## src/rtl/mem_io_pkg.sv

```systemverilog
// mem_io_pkg: shared FSM states, IO base address and channel-index width helper for mem_io_bridge
package mem_io_pkg;
  typedef enum logic [1:0] {IDLE, LOAD, DONE} state_e;
  localparam logic [31:0] IO_BASE = 32'hFFFFFC00;
  function automatic int ch_bits(int n);
    return (n <= 2) ? 1 : $clog2(n);
  endfunction
endpackage

```

## src/rtl/mem_io_bridge_if.sv

```systemverilog
// mem_io_bridge_if: core, data-memory and IO-channel signals of mem_io_bridge
interface mem_io_bridge_if #(parameter int DATA_W = 32, parameter int IO_W = 24, parameter int IO_CH = 4);
  logic                  mem_read;
  logic                  mem_write;
  logic                  io_read;
  logic                  io_write;
  logic [DATA_W-1:0]     addr_in;
  logic [DATA_W-1:0]     wdata;
  logic [DATA_W-1:0]     r_wdata;
  logic                  stall;
  logic [DATA_W-1:0]     dmem_addr;
  logic [DATA_W-1:0]     dmem_wdata;
  logic                  dmem_we;
  logic [DATA_W-1:0]     dmem_rdata;
  logic [IO_CH*IO_W-1:0] io_rdata;
  logic [IO_CH*IO_W-1:0] io_wdata;
  logic [IO_CH-1:0]      io_wstrobe;
  modport slave (
    input  mem_read, mem_write, io_read, io_write, addr_in, wdata, dmem_rdata, io_rdata,
    output r_wdata, stall, dmem_addr, dmem_wdata, dmem_we, io_wdata, io_wstrobe
  );
  modport master (
    output mem_read, mem_write, io_read, io_write, addr_in, wdata, dmem_rdata, io_rdata,
    input  r_wdata, stall, dmem_addr, dmem_wdata, dmem_we, io_wdata, io_wstrobe
  );
endinterface

```

## src/rtl/io_sync2.sv

```systemverilog
// io_sync2: W-bit two-flop synchronizer, reset to 0
module io_sync2 #(parameter int W = 1) (
  input  logic         clock,
  input  logic         reset,
  input  logic [W-1:0] d,
  output logic [W-1:0] q
);
  logic [W-1:0] meta_q, sync_q;
  always_ff @(posedge clock or posedge reset)
    if (reset) begin
      meta_q <= '0;
      sync_q <= '0;
    end else begin
      meta_q <= d;
      sync_q <= meta_q;
    end
  assign q = sync_q;
endmodule

```

## src/rtl/mem_io_bridge.sv

```systemverilog
// mem_io_bridge: steers loads/stores to data memory (stalling for wait states) and IO reads/writes to channel registers
// IO_SYNC_EN: when defined, io_rdata passes through a two-flop synchronizer before selection
module mem_io_bridge import mem_io_pkg::*; #(
  parameter int DATA_W      = 32,
  parameter int IO_W        = 24,
  parameter int IO_CH       = 4,
  parameter int DMEM_RD_LAT = 1
) (
  input logic clock,
  input logic reset,
  mem_io_bridge_if.slave bus
);
  localparam int CB = ch_bits(IO_CH);
  localparam int PADW = (2**CB) * IO_W;
  localparam logic [2:0] LAT_M1 = 3'(DMEM_RD_LAT - 1);
  state_e                state_q, state_d;
  logic [2:0]            cnt_q, cnt_d;
  logic [DATA_W-1:0]     rdata_q, rdata_d;
  logic [IO_CH*IO_W-1:0] io_wdata_q, io_wdata_d;
  logic [IO_CH-1:0]      strobe_q, strobe_d;
  logic [IO_CH*IO_W-1:0] io_in;
  logic [PADW-1:0]       io_pad;
  logic [CB-1:0]         ch;
  logic                  ch_ok;
  logic [IO_W-1:0]       sel;
`ifdef IO_SYNC_EN
  io_sync2 #(.W(IO_CH*IO_W)) u_sync (.clock(clock), .reset(reset), .d(bus.io_rdata), .q(io_in));
`else
  assign io_in = bus.io_rdata;
`endif
  assign ch     = bus.addr_in[2 +: CB];
  assign ch_ok  = 32'(ch) < IO_CH;
  // padding to a power-of-two channel count makes out-of-range reads return 0
  assign io_pad = PADW'(io_in);
  assign sel    = io_pad[ch*IO_W +: IO_W];
  always_comb begin
    state_d     = state_q;
    cnt_d       = cnt_q;
    rdata_d     = rdata_q;
    io_wdata_d  = io_wdata_q;
    strobe_d    = '0;
    bus.stall   = 1'b0;
    bus.r_wdata = '0;
    bus.dmem_we = 1'b0;
    case (state_q)
      IDLE: begin
        if (bus.mem_write) bus.dmem_we = 1'b1;
        else if (bus.mem_read) begin
          state_d   = LOAD;
          cnt_d     = LAT_M1;
          bus.stall = 1'b1;
        end else begin
          if (bus.io_write && ch_ok) begin
            io_wdata_d[ch*IO_W +: IO_W] = bus.wdata[IO_W-1:0];
            strobe_d[ch]                = 1'b1;
          end
          if (bus.io_read) bus.r_wdata = DATA_W'(sel);
        end
      end
      LOAD: begin
        bus.stall = 1'b1;
        if (cnt_q == 3'd0) begin
          rdata_d = bus.dmem_rdata;
          state_d = DONE;
        end else cnt_d = cnt_q - 3'd1;
      end
      DONE: begin
        bus.r_wdata = rdata_q;
        state_d     = IDLE;
      end
      default: state_d = IDLE;
    endcase
  end
  always_ff @(posedge clock or posedge reset)
    if (reset) begin
      state_q    <= IDLE;
      cnt_q      <= '0;
      rdata_q    <= '0;
      io_wdata_q <= '0;
      strobe_q   <= '0;
    end else begin
      state_q    <= state_d;
      cnt_q      <= cnt_d;
      rdata_q    <= rdata_d;
      io_wdata_q <= io_wdata_d;
      strobe_q   <= strobe_d;
    end
  assign bus.dmem_addr  = bus.addr_in;
  assign bus.dmem_wdata = bus.wdata;
  assign bus.io_wdata   = io_wdata_q;
  assign bus.io_wstrobe = strobe_q;
endmodule

```

## src/flat_wrapper.sv

```systemverilog
// flat-port wrapper written by rule: the top's interface ports become plain ports
module mem_io_bridge_flat import mem_io_pkg::*;
#(
  parameter int DATA_W      = 32,
  parameter int IO_W        = 24,
  parameter int IO_CH       = 4,
  parameter int DMEM_RD_LAT = 1
)
  (clock, reset, bus_mem_read, bus_mem_write, bus_io_read, bus_io_write, bus_addr_in, bus_wdata, bus_dmem_rdata, bus_io_rdata, bus_r_wdata, bus_stall, bus_dmem_addr, bus_dmem_wdata, bus_dmem_we, bus_io_wdata, bus_io_wstrobe);
  mem_io_bridge_if #(.DATA_W(DATA_W), .IO_W(IO_W), .IO_CH(IO_CH)) bus_i ();
  input logic clock;
  input logic reset;
  input wire logic [$bits(bus_i.mem_read)-1:0] bus_mem_read;
  input wire logic [$bits(bus_i.mem_write)-1:0] bus_mem_write;
  input wire logic [$bits(bus_i.io_read)-1:0] bus_io_read;
  input wire logic [$bits(bus_i.io_write)-1:0] bus_io_write;
  input wire logic [$bits(bus_i.addr_in)-1:0] bus_addr_in;
  input wire logic [$bits(bus_i.wdata)-1:0] bus_wdata;
  input wire logic [$bits(bus_i.dmem_rdata)-1:0] bus_dmem_rdata;
  input wire logic [$bits(bus_i.io_rdata)-1:0] bus_io_rdata;
  output wire logic [$bits(bus_i.r_wdata)-1:0] bus_r_wdata;
  output wire logic [$bits(bus_i.stall)-1:0] bus_stall;
  output wire logic [$bits(bus_i.dmem_addr)-1:0] bus_dmem_addr;
  output wire logic [$bits(bus_i.dmem_wdata)-1:0] bus_dmem_wdata;
  output wire logic [$bits(bus_i.dmem_we)-1:0] bus_dmem_we;
  output wire logic [$bits(bus_i.io_wdata)-1:0] bus_io_wdata;
  output wire logic [$bits(bus_i.io_wstrobe)-1:0] bus_io_wstrobe;
  assign bus_i.mem_read = bus_mem_read;
  assign bus_i.mem_write = bus_mem_write;
  assign bus_i.io_read = bus_io_read;
  assign bus_i.io_write = bus_io_write;
  assign bus_i.addr_in = bus_addr_in;
  assign bus_i.wdata = bus_wdata;
  assign bus_i.dmem_rdata = bus_dmem_rdata;
  assign bus_i.io_rdata = bus_io_rdata;
  assign bus_r_wdata = bus_i.r_wdata;
  assign bus_stall = bus_i.stall;
  assign bus_dmem_addr = bus_i.dmem_addr;
  assign bus_dmem_wdata = bus_i.dmem_wdata;
  assign bus_dmem_we = bus_i.dmem_we;
  assign bus_io_wdata = bus_i.io_wdata;
  assign bus_io_wstrobe = bus_i.io_wstrobe;
  mem_io_bridge #(.DATA_W(DATA_W), .IO_W(IO_W), .IO_CH(IO_CH), .DMEM_RD_LAT(DMEM_RD_LAT)) u_core (.clock(clock), .reset(reset), .bus(bus_i));
endmodule
```

## config.mk

```make
export PLATFORM = ihp-sg13g2
export DESIGN_NAME = mem_io_bridge_flat
export DESIGN_NICKNAME = d
export VERILOG_FILES = /design/src/rtl/mem_io_pkg.sv /design/src/rtl/mem_io_bridge_if.sv /design/src/rtl/io_sync2.sv /design/src/rtl/mem_io_bridge.sv /design/src/flat_wrapper.sv
export SDC_FILE = /design/constraint.sdc
export NUM_CORES = 1
export LEC_CHECK = 0
export ABC_AREA = 0
export BUFFER_PORTS_ARGS = -buffer_cell sg13g2_buf_4
export CAP_MARGIN = 15
export CELL_PAD_IN_SITES_DETAIL_PLACEMENT = 1
export CELL_PAD_IN_SITES_GLOBAL_PLACEMENT = 2
export CORE_MARGIN = 22
export CORE_UTILIZATION = 33
export DETAILED_ROUTE_END_ITERATION = 10
export PLACE_DENSITY_LB_ADDON = 0.15
export SYNTH_ARGS = -nofsm -noshare
export SYNTH_HDL_FRONTEND = slang
export SYNTH_SLANG_ARGS = --single-unit
```

## constraint.sdc

```tcl
create_clock -name clock -period 10.1 [get_ports clock]
set_input_delay 2.02 -clock clock [delete_from_list [all_inputs] [get_ports clock]]
set_output_delay 2.02 -clock clock [all_outputs]
set_load 0.02 [all_outputs]
```

Word-level counts from Yosys, hierarchy flattened
Index checks and enable logic that the tools add are counted.
W data, S select, Z words.
{ "op_classes": {"n_eq_ne": 6, "bitwise_logic": 2, "muxes": 24, "add_sub_neg": 2, "n_reduce_logical": 8, "n_mul": 1, "order_cmp": 2, "shift": 3} }
{ "ops": {"columns": ["operator", "n"], "rows": [
  ["$bwmux W96", 1],
  ["$shift A24 B34 Y96 const A", 1],
  ["$shiftx A24 B34 Y96", 1],
  ["$shiftx A96 B8 Y24", 1],
  ["$mux W32", 2],
  ["$pmux W32 S2", 1],
  ["$neg A7 Y34", 1],
  ["$mux W24", 1],
  ["$mux W4", 4],
  ["$mux W3", 3],
  ["$reduce_and A4 Y1", 2],
  ["$mux W2", 3],
  ["$ne A2 B2 Y1 const B", 3],
  ["$pmux W3 S2", 1],
  ["$mux W1", 5],
  ["$mul A2 B2 Y4 const B", 1],
  ["$pmux W2 S2", 1],
  ["$logic_not A3 Y1", 1],
  ["$lt A2 B3 Y1 const B", 1],
  ["$reduce_and A3 Y1", 1],
  ["$sub A3 B1 Y3 const B", 1],
  ["$demux W1 S2", 1],
  ["$eq A2 B1 Y1 const B", 1],
  ["$eq A2 B2 Y1 const B", 1],
  ["other kinds (8)", 9]
]} }
{ "word_totals": {"wordCells": 53, "out_inout_bits": 198, "register_bits": 137} }

Logic depth before layout (Yosys ltp)
Gate-level depths: netlist (run 1).
{ "depth": {"depth_word": 8, "depth_mapped": 6, "depth_no_buf": 3} }

Worst setup path after synthesis (run 1)
Ideal clock, no wire load.
{ "synth_path": {"path_type": "in2out", "start": "input port bus_addr_in[2]", "end": "output port bus_r_wdata[10]", "setup_slack_ns": 5.367, "path_buffers": 2, "stages": 5, "t_arrival_ns": 2.713, "required_time_ns": 8.080, "path_cell_list": "buf_16 buf_2 mux4_1 inv_1 o21ai_1"} }
{ "synth_via": {"elab_chain_cells": 6} }
{ "synth_rtl": {"columns": ["item", "line", "text"], "rows": [
  ["start: declaration", "flat_wrapper.sv:17", "input wire logic [$bits(bus_i.addr_in)-1:0] bus_addr_in;"],
  ["$mul A2 B2 Y4", "mem_io_bridge.sv:35", "assign sel = io_pad[ch*IO_W +: IO_W];"],
  ["$shiftx A96 B8 Y24", "mem_io_bridge.sv:35", null],
  ["$mux W24", "mem_io_bridge.sv:57", "if (bus.io_read) bus.r_wdata = DATA_W'(sel);"],
  ["$mux W32", "mem_io_bridge.sv:48", "else if (bus.mem_read) begin"],
  ["$mux W32", "mem_io_bridge.sv:47", "if (bus.mem_write) bus.dmem_we = 1'b1;"],
  ["$pmux W32 S2", "mem_io_bridge.sv:45", "case (state_q)"],
  ["end: declaration", "flat_wrapper.sv:21", "output wire logic [$bits(bus_i.r_wdata)-1:0] bus_r_wdata;"]
]} }
No other way between the ends.

Final worst setup path (run 1)
{ "layout_path": {"start": "input port bus_addr_in[2]", "end": "output port bus_r_wdata[17]"} }
The elaborated chain is that of the path after synthesis.

==> results.md, run 1 <==
Floorplanning:
- The width of the die is 235 µm.
- The total area inside the core boundary comes to 36100 µm².
- The starting density of the core is 33.4%.
- The die extent in y is 235 µm.
- The placement row count is 50.
- The number of tapcells is 0.
- 396 I/O pins were placed.
- The overall die area is 55300 µm².

Status:
- The final reports fail on fanout limit.
- The flow ran to the end, but the final reports show violations.

Worst setup path:
- The worst setup path is launched from an input pin.
- The required time of the critical path is 8.08 ns.
- The top fanout value on the critical path is 8.
- By startpoint and endpoint, the worst setup path is classified as in2out.
- The worst path arrival time is 3.79 ns.
- STA classifies the critical path endpoint as an output pin.

STA:
- The post-route setup TNS is 0 ns.
- Setup violations remaining at the end of the flow were counted as 0.
- The measured slew at the worst slew-check pin is 0.631 ns.
- The number of max-fanout violations in the final report is 1.
- Setup repair after global routing left no endpoint under its margin.
- The maximum frequency from static timing analysis is 172 MHz.
- The final-report hold violation count came to 0.
- The clock period minus final worst setup slack is 5.81 ns.
- Between clock sinks in the finished design, the worst skew comes to 0.00744 ns.
- Headroom to the max-slew limit came out at 74.8%.
- The ratio of final minimum period to clock period is 57.5%.
- The number of pins exceeding their max-slew limit in the final report is 0.
- Hold timing on the final database bottoms out at a slack of 0.313 ns.

Clock tree:
- The CTS buffer count is 49.
- The number of H-tree levels is 5.
- Buffers inserted to repair hold after CTS numbered 0.
- After clock tree synthesis, the setup repair step added 0 buffers.
- The tree is rooted in a buf_8.
- The later pin in the worst-skew pair is clocked with a latency of 0.37 ns.
- The number of resized instances in the post-cts repair step is 0.
- After clock tree synthesis, the clock-pin slew on the worst setup and hold paths is 0.03 ns.
- CTS saw 137 sinks.
- The TritonCTS clock tree is done.
- The clock passes through at most 3 buffers.

Cells and area:
- The net count of the finished layout is 1021.
- The area overhead of the layout relative to synthesis is 44.7%.
- The share of layout cells above drive strength 1 is 46.1%.
- The antenna diode count is 0.

Placement:
- The global placement routability congestion is 0.639.
- The quantity of I/O buffers inserted on ports is 319.
- The final HPWL from detailed placement is 27600 µm.

Detailed routing:
- Once detail routing completed, the nets flagged for antenna violations numbered 0.
- The routed layout has 4740 vias.
- After detailed routing, the number of remaining DRC violations is 0.
- The average wire length per cell after detail routing is 40.0 µm.
- The first-iteration detailed-routing DRC count is 134.
- The total iterations of the first detailed-routing run is 4.
- The ratio of routed vias to standard cells is 5.71.
- The total routed wirelength is 33200 µm.

Synthesis:
- In this run the biggest area consumer among cell types represents 55.6% of the synthesized area.
- The synthesized area per cell is 24.4 µm².
- The cell type with the highest aggregate area in the netlist is dfrbpq_1.
- By area the synthesized netlist is led by dfrbpq_1 56%, mux2_1 18%, mux4_1 7.6%, buf_1 4.3%, buf_16 3.4%.
- The number of warnings printed during yosys synthesis is 1.
- When the netlist entered floorplanning its net count stood at 693.
- Counting flops and latches in the post-synthesis netlist gives 137.
- Counting every instance in the synthesized netlist gives 495.
- The share of synthesized area occupied by flip-flops and latches is 55.6%.
- The mapped netlist covers 12100 µm².
- The number of distinct standard cells referenced by the synthesized netlist is 25.

Pwr:
- VDD sags by at most 1.35 mV.
- The total power after layout is 1.97 mW.
- In this run the power density over the cells is 113 nW/µm².
- The leakage power of the design is 1280 nW.

Run:
- The number of violations of the max-capacitance limit is 0.

Hold path:
- The class of the most critical hold timing path is reg2reg.

Global routing:
- The first global-routing pass estimated 48000 µm of wire.
- The total grt overflow is 0.
- The number of global-route vias before repair was 5798.
- The pin count of the biggest net entering global routing is 17.
- The all-layer global routing usage is 7.97%.
- The number of antenna violations at the first check in global routing is 0.
[cells in the final DEF, fill, tap and decap left out, types with 4 or more instances in the layout]
master,count
and2_1,10
buf_1,52
buf_16,16
buf_4,319
buf_8,33
dfrbpq_1,137
inv_1,38
mux2_1,119
mux2_2,10
mux4_1,24
nand2_1,27
nor3_1,4
o21ai_1,25
[flip-flops by register name, indices dropped and copies added (netlist names)]
name and count:
u_core.bus.io_wstrobe 4, u_core.bus.io_wdata 96, u_core.cnt_q 3, u_core.rdata_q 32, u_core.state_q 2
[synthesized netlist by cell type]
| library cell | instances |
|---|---|
| dfrbpq_1 | 137 |
| mux2_1 | 119 |
| buf_1 | 71 |
| inv_1 | 29 |
| nand2_1 | 27 |
| o21ai_1 | 25 |
| mux4_1 | 24 |
| and2_1 | 10 |
| mux2_2 | 10 |
| buf_16 | 9 |
| buf_8 | 7 |
| buf_2 | 4 |
| nor3_1 | 4 |
| buf_4 | 3 |
| a21o_1 | 2 |
| nand2b_1 | 2 |
| nor2_1 | 2 |
| nor3_2 | 2 |
| nor4_2 | 2 |
| a21oi_1 | 1 |
| and3_1 | 1 |
| nand3b_1 | 1 |
| nor2b_1 | 1 |
| nor4_1 | 1 |
| or4_2 | 1 |
[per-layer routing]
layer | track usage [%] | vias to the layer above | wire (µm)
Metal4 | 0.184 | 0 | 286
Metal3 | 15.2 | 28 | 17900
Metal2 | 16.6 | 2264 | 15000
Metal5 | 0 | - | 0
Metal1 | - | 2448 | -
[layout make-up]
cell class              count  area (µm²)
fillers                  2200       18600
repair buffers            371        5010
clock inverters             9        49.0
clock buffers              49        1500
flip-flops and latches    137        6710
multi-input cells         235        4030
inverters                  29         158
[logic make-up after synthesis]
family	synth area share [%]
DFF	55.6
and+or+nand+nor	4.09
muxes	27.1
buffers and inverters	11.0
AOI/OAI and AO/OA	2.17
[final timing paths]
check | startpoint | to | slack, ns | depth (start not counted)
hold reg to reg | u_core.rdata_q[31] | u_core.rdata_q[31] | 0.31 | 1
hold / removal | u_core.rdata_q[31] | u_core.rdata_q[31] | 0.31 | 1
setup reg to reg | u_core.state_q[0] | u_core.bus.io_wdata[81] | 8.06 | 6
min in group asynchronous | reset | u_core.rdata_q[2] | 2.01 | 2
max in group asynchronous | reset | u_core.bus.io_wdata[2] | 6.71 | 8
setup / recovery | bus_addr_in[2] | bus_r_wdata[17] | 4.29 | 8
[per-stage QoR]
stage	utilization [%]	setup slack, ns	std cells	instance area [µm²]
finish	48.4	4.29	830	17500
global route	48.4	4.17	830	17500
CTS	48.4	4.28	830	17500
detailed placement	44.1	4.28	772	15900
global placement	44.1	4.33	772	15900
floorplan	-	5.37	495	12100
[power breakdown]
group	internal, mW	switching, mW
combinational	0.205	0.151
sequential	0.896	0.0461
clock	0.471	0.195
total	1.57	0.393
[worst max-delay path: stages]
cell and delay [ns]:
buf_4 0.10, buf_1 0.32, buf_1 0.39, buf_1 0.41
mux4_1 0.33, inv_1 0.04, o21ai_1 0.06, buf_4 0.10
Power figures use the tool's default switching activity.
==> run 2, diff against run 1 <==
Settings changed: ABC_AREA 0 to 1, CORE_UTILIZATION 33 to 25.
Clock period 10.1 ns to 5.2 ns, I/O delays scaled along.
==> run 2 against run 1 <==
Compared with the run above:
- the run still ends with fanout limit unresolved
- register-to-register slack got worse by 4.5 ns
- critical path type unchanged
- highest routed layer unchanged
- die area increased by 36%
- flip-flop and latch count unchanged
- worst setup slack got worse by 2.5 ns
- sequential power increased by 140%
- clock skew increased by 0.0035 ns
- first-iteration DRC count increased by 51%
- combinational power increased to 3.6 times the previous value
==> results.md, run 2 <==
Status:
- Status: finished with violations (unchanged).
- Violated checks: fanout limit (unchanged).

Clock tree:
- The source-to-sink clock delay at the later pin of the worst-skew pair is 0.38 ns (was 0.37 ns).
- The number of clock sinks seen by CTS was 137 (unchanged).
- The number of hold buffers added after CTS is 0 (unchanged).
- The maximum clock insertion buffer count came to 3 (unchanged).
- The clock root buffer is buf_8 (unchanged).
- The number of resized instances in the post-cts repair step is 0 (unchanged).
- The clock edge transition at the registers on the reported setup and hold paths is 0.03 ns (about the same).
- The number of setup buffers added after CTS is 0 (unchanged).
- The TritonCTS clock tree is done (unchanged).
- The number of H-tree levels is 5 (unchanged).
- The CTS buffer count is 49 (unchanged).

STA:
- The worst path uses 64.9% of the clock period.
- The setup violation total in the final timing report is 0 (unchanged).
- Setup repair after global routing missed its margin: no (unchanged).
- The measured slew at the worst slew-check pin is 0.316 ns (was 0.631 ns).
- The worst hold slack across all endpoints came to 0.270 ns (was 0.313 ns).
- The final worst slack is 1.83 ns (was 4.29 ns).
- The final-report hold violation count is 0 (unchanged).
- The relative slew slack was 87.4% (was 74.8%).
- The setup skew after layout came to 0.0109 ns (was 0.00744 ns).
- The smallest clock period supported by the final layout is computed as 3.37 ns.
- The number of max-fanout violations in the final report is 1 (unchanged).
- The number of pins exceeding their max-slew limit in the final report was 0 (unchanged).
- The post-route setup TNS is 0 ns (unchanged).
- Derived from the worst setup path, the maximum achievable clock frequency is 296 MHz.

Pwr:
- The leakage power of the design is 2110 nW (was 1280 nW).
- The power density over the cells is 255 nW/µm² (was 113 nW/µm²).
- The total power after layout was 4.86 mW (was 1.97 mW).
- The worst IR drop on VDD came to 5.18 mV (was 1.35 mV).

Synthesis:
- Largest cells by area after synthesis: dfrbpq_1 51%, nand2_1 23%, nand3_1 6.8%, buf_1 4.2%, nor2b_1 3.9% (was dfrbpq_1 56%, mux2_1 18%, mux4_1 7.6%, buf_1 4.3%, buf_16 3.4%).
- The synthesis-stage register bit count is 137 (unchanged).
- The cell type with the highest aggregate area in the netlist is dfrbpq_1 (unchanged).
- Leading post-synthesis cells by instance count: 425 x nand2_1, 137 x dfrbpq_1, 99 x nand3_1, 77 x buf_1, 57 x nor2b_1 (was 137 x dfrbpq_1, 119 x mux2_1, 71 x buf_1, 29 x inv_1, 27 x nand2_1).
- The number of distinct standard cells referenced by the synthesized netlist is 20 (was 25).
- The net count after synthesis is 1156 (was 693).
- The most common cell in the netlist is nand2_1 (was dfrbpq_1).
- The number of warnings printed during yosys synthesis was 1 (unchanged).
- The cell area after synthesis is 13200 µm² (was 12100 µm²).
- The area share of the largest cell type after synthesis is 50.8% (was 55.6%).
- The synthesized area per cell is 13.8 µm² (was 24.4 µm²).
- The share of synthesized area occupied by flip-flops and latches is 50.8% (was 55.6%).
- The synthesized netlist cell count is 958 (was 495).
- The prevailing post-synth register cell is dfrbpq_1 (unchanged).

Detailed routing:
- The total iterations of the first detailed-routing run is 4 (unchanged).
- The final routed DRC violation total came to 0 (unchanged).
- The average wire length per cell after detail routing is 34.7 µm (was 40.0 µm).
- The first-iteration detailed-routing DRC count is 202 (was 134).
- The ratio of routed vias to standard cells is 5.36 (was 5.71).
- The total routed wirelength is 45500 µm (was 33200 µm).
- The remaining number of nets flagged by the antenna check after routing is 0 (unchanged).
- The via total after detailed routing is 7028 (was 4740).

Floorplanning:
- The die extent in y is 274 µm (was 235 µm).
- The count of pins on the block boundary is 396 (unchanged).
- The number of tapcells is 0 (unchanged).
- The area of the core region is 52000 µm² (was 36100 µm²).
- The starting density of the core is 25.4% (was 33.4%).
- The placement row count is 60 (was 50).
- The width of the die came to 274 µm (was 235 µm).
- The overall die area was 75100 µm² (was 55300 µm²).

Hold path:
- The class of the most critical hold timing path is reg2reg (unchanged).
- The cell depth of the worst hold path is 2 (was 1).
- The startpoint of the worst hold path was u_core.cnt_q[2] (was u_core.rdata_q[31]).
- The end point of the most critical hold path is u_core.cnt_q[2] (was u_core.rdata_q[31]).

Global routing:
- The number of global-route vias before repair is 8026 (was 5798).
- The all-layer global routing usage is 7.94% (was 7.97%).
- The pin count of the biggest net entering global routing is 17 (unchanged).
- The first-pass GRT wire length is 66100 µm (was 48000 µm).
- The number of antenna violations at the first check in global routing is 0 (unchanged).
- The total grt overflow was 0 (unchanged).

Worst setup path:
- The register-to-register path setup slack is 3.61 ns (was 8.06 ns).
- The critical path launch point type is an input pin (unchanged).
- The worst path arrival time was 2.33 ns (was 3.79 ns).
- The startpoint of the lowest-slack register-to-register path was u_core.state_q[0] (unchanged).
- The cell type with the highest occurrence count on the critical path is buf_1 (unchanged).
- The number of cells on the worst reg-to-reg path is 9 (was 6).
- The category of the worst setup path capture point is an output pin (unchanged).
- The worst flop-to-flop path endpoint is u_core.bus.io_wdata[82] (was u_core.bus.io_wdata[81]).
- The required time of the critical path came to 4.16 ns (was 8.08 ns).
- The critical path class is in2out (unchanged).
- Cell chain of the critical path: buf_4 -> nor2_1 -> nand2_2 -> nor2b_1 -> buf_1 -> buf_1 -> buf_1 -> nand2_1 -> nand2_1 -> buf_4 (was buf_4 -> buf_1 -> buf_1 -> buf_1 -> mux4_1 -> inv_1 -> o21ai_1 -> buf_4).
- The stage delay of the slowest cell on the critical path is 0.22 ns (was 0.41 ns).
- The library cell contributing the largest single delay on the critical path is buf_1 (unchanged).
- The top fanout value on the critical path is 8 (unchanged).

Cells and area:
- The share of layout cells above drive strength 1 came to 29.3% (was 46.1%).
- The area overhead of the layout relative to synthesis is 43.9% (was 44.7%).
- The final standard cell count with taps included and fillers excluded is 1312 (was 830).
- The number of nets at the end of the flow is 1503 (was 1021).
- The antenna diode count is 0 (unchanged).
- The flip-flop count of the largest register, all copies and words added is 96 (unchanged).
- The post-route core utilization came to 36.6% (was 48.4%).
- The most common cell after layout, fill and taps aside was nand2_1 (was buf_4).
- The final cell area excluding filler cells is 19000 µm² (was 17500 µm²).
- Highest-count cells in the layout ignoring fill and taps: 425 x nand2_1, 319 x buf_4, 137 x dfrbpq_1 (was 319 x buf_4, 137 x dfrbpq_1, 119 x mux2_1).

Placement:
- The global placement routability congestion is 0.597 (was 0.639).
- The final HPWL from detailed placement came to 37800 µm (was 27600 µm).
- The placed cell area is 17500 µm² (was 15900 µm²).
- The worst slack at placement was 1.78 ns (was 4.28 ns).
- The cell count after placement came to 1254 (was 772).
- The quantity of I/O buffers inserted on ports is 319 (unchanged).

Run:
- The number of violations of the max-capacitance limit is 0 (unchanged).
-- run 2: cell types whose count changed after synthesis, sizes merged, moves of 2 or more --
| cell | previous run | this run |
|---|---|---|
| nor2b | 1 | 58 |
| mux4 | 24 | 0 |
| mux2 | 129 | 0 |
| inv | 29 | 47 |
| nand3 | 0 | 99 |
| buf | 94 | 116 |
| a21o | 2 | 0 |
| nand2 | 27 | 433 |
| and2 | 10 | 0 |
| nor3 | 6 | 1 |
| o21ai | 25 | 32 |
| nor4 | 3 | 0 |
| nor2 | 2 | 32 |
-- run 2: critical path: cells and delay by family --
family,cells,cell delay [ns]
buffers and inverters,5,0.80
AND/OR/NAND/NOR,5,0.49
-- run 2: worst max-delay path by stage --
stage,endpoint,start,cells past startpoint
6_report,bus_r_wdata[17],bus_mem_read,10
5_1_grt,bus_r_wdata[18],bus_mem_read,10
2_1_floorplan,u_core.bus.io_wdata[0],reset,1
3_3_place_gp,bus_r_wdata[21],bus_mem_read,10
3_5_place_dp,bus_r_wdata[21],bus_mem_read,10
4_1_cts,bus_r_wdata[21],bus_mem_read,10
-- run 2: layer usage --
metal	routed length [µm]	GRT usage, %
Metal5	0	0
Metal4	59	0.0285
Metal2	23700	18.8
Metal3	21700	13.5
-- run 2: area by class of cell --
cell class | count | area (µm²)
Clock buffer | 49 | 1500
Clock inverter | 9 | 49.0
Fill cell | 3716 | 33000
Inverter | 47 | 279
Multi-Input combinational cell | 658 | 5180
Sequential cell | 137 | 6710
Timing Repair Buffer | 412 | 5310
-- run 2: where the power goes --
group	total (mW)	internal [mW]	switching, mW
logic	1.30	0.609	0.690
clock network	1.32	0.916	0.405
registers	2.24	2.07	0.171
-- run 2: logic make-up (layout without fill, tap and decap cells) --
family	Yosys count	after routing	share of synthesized area, %
AOI/OAI and AO/OA	33	33	2.26
xor gates and xnor gates	1	1	0.110
DFF	137	137	50.8
and+or+nand+nor	624	624	36.8
buffers and inverters	163	517	10.1
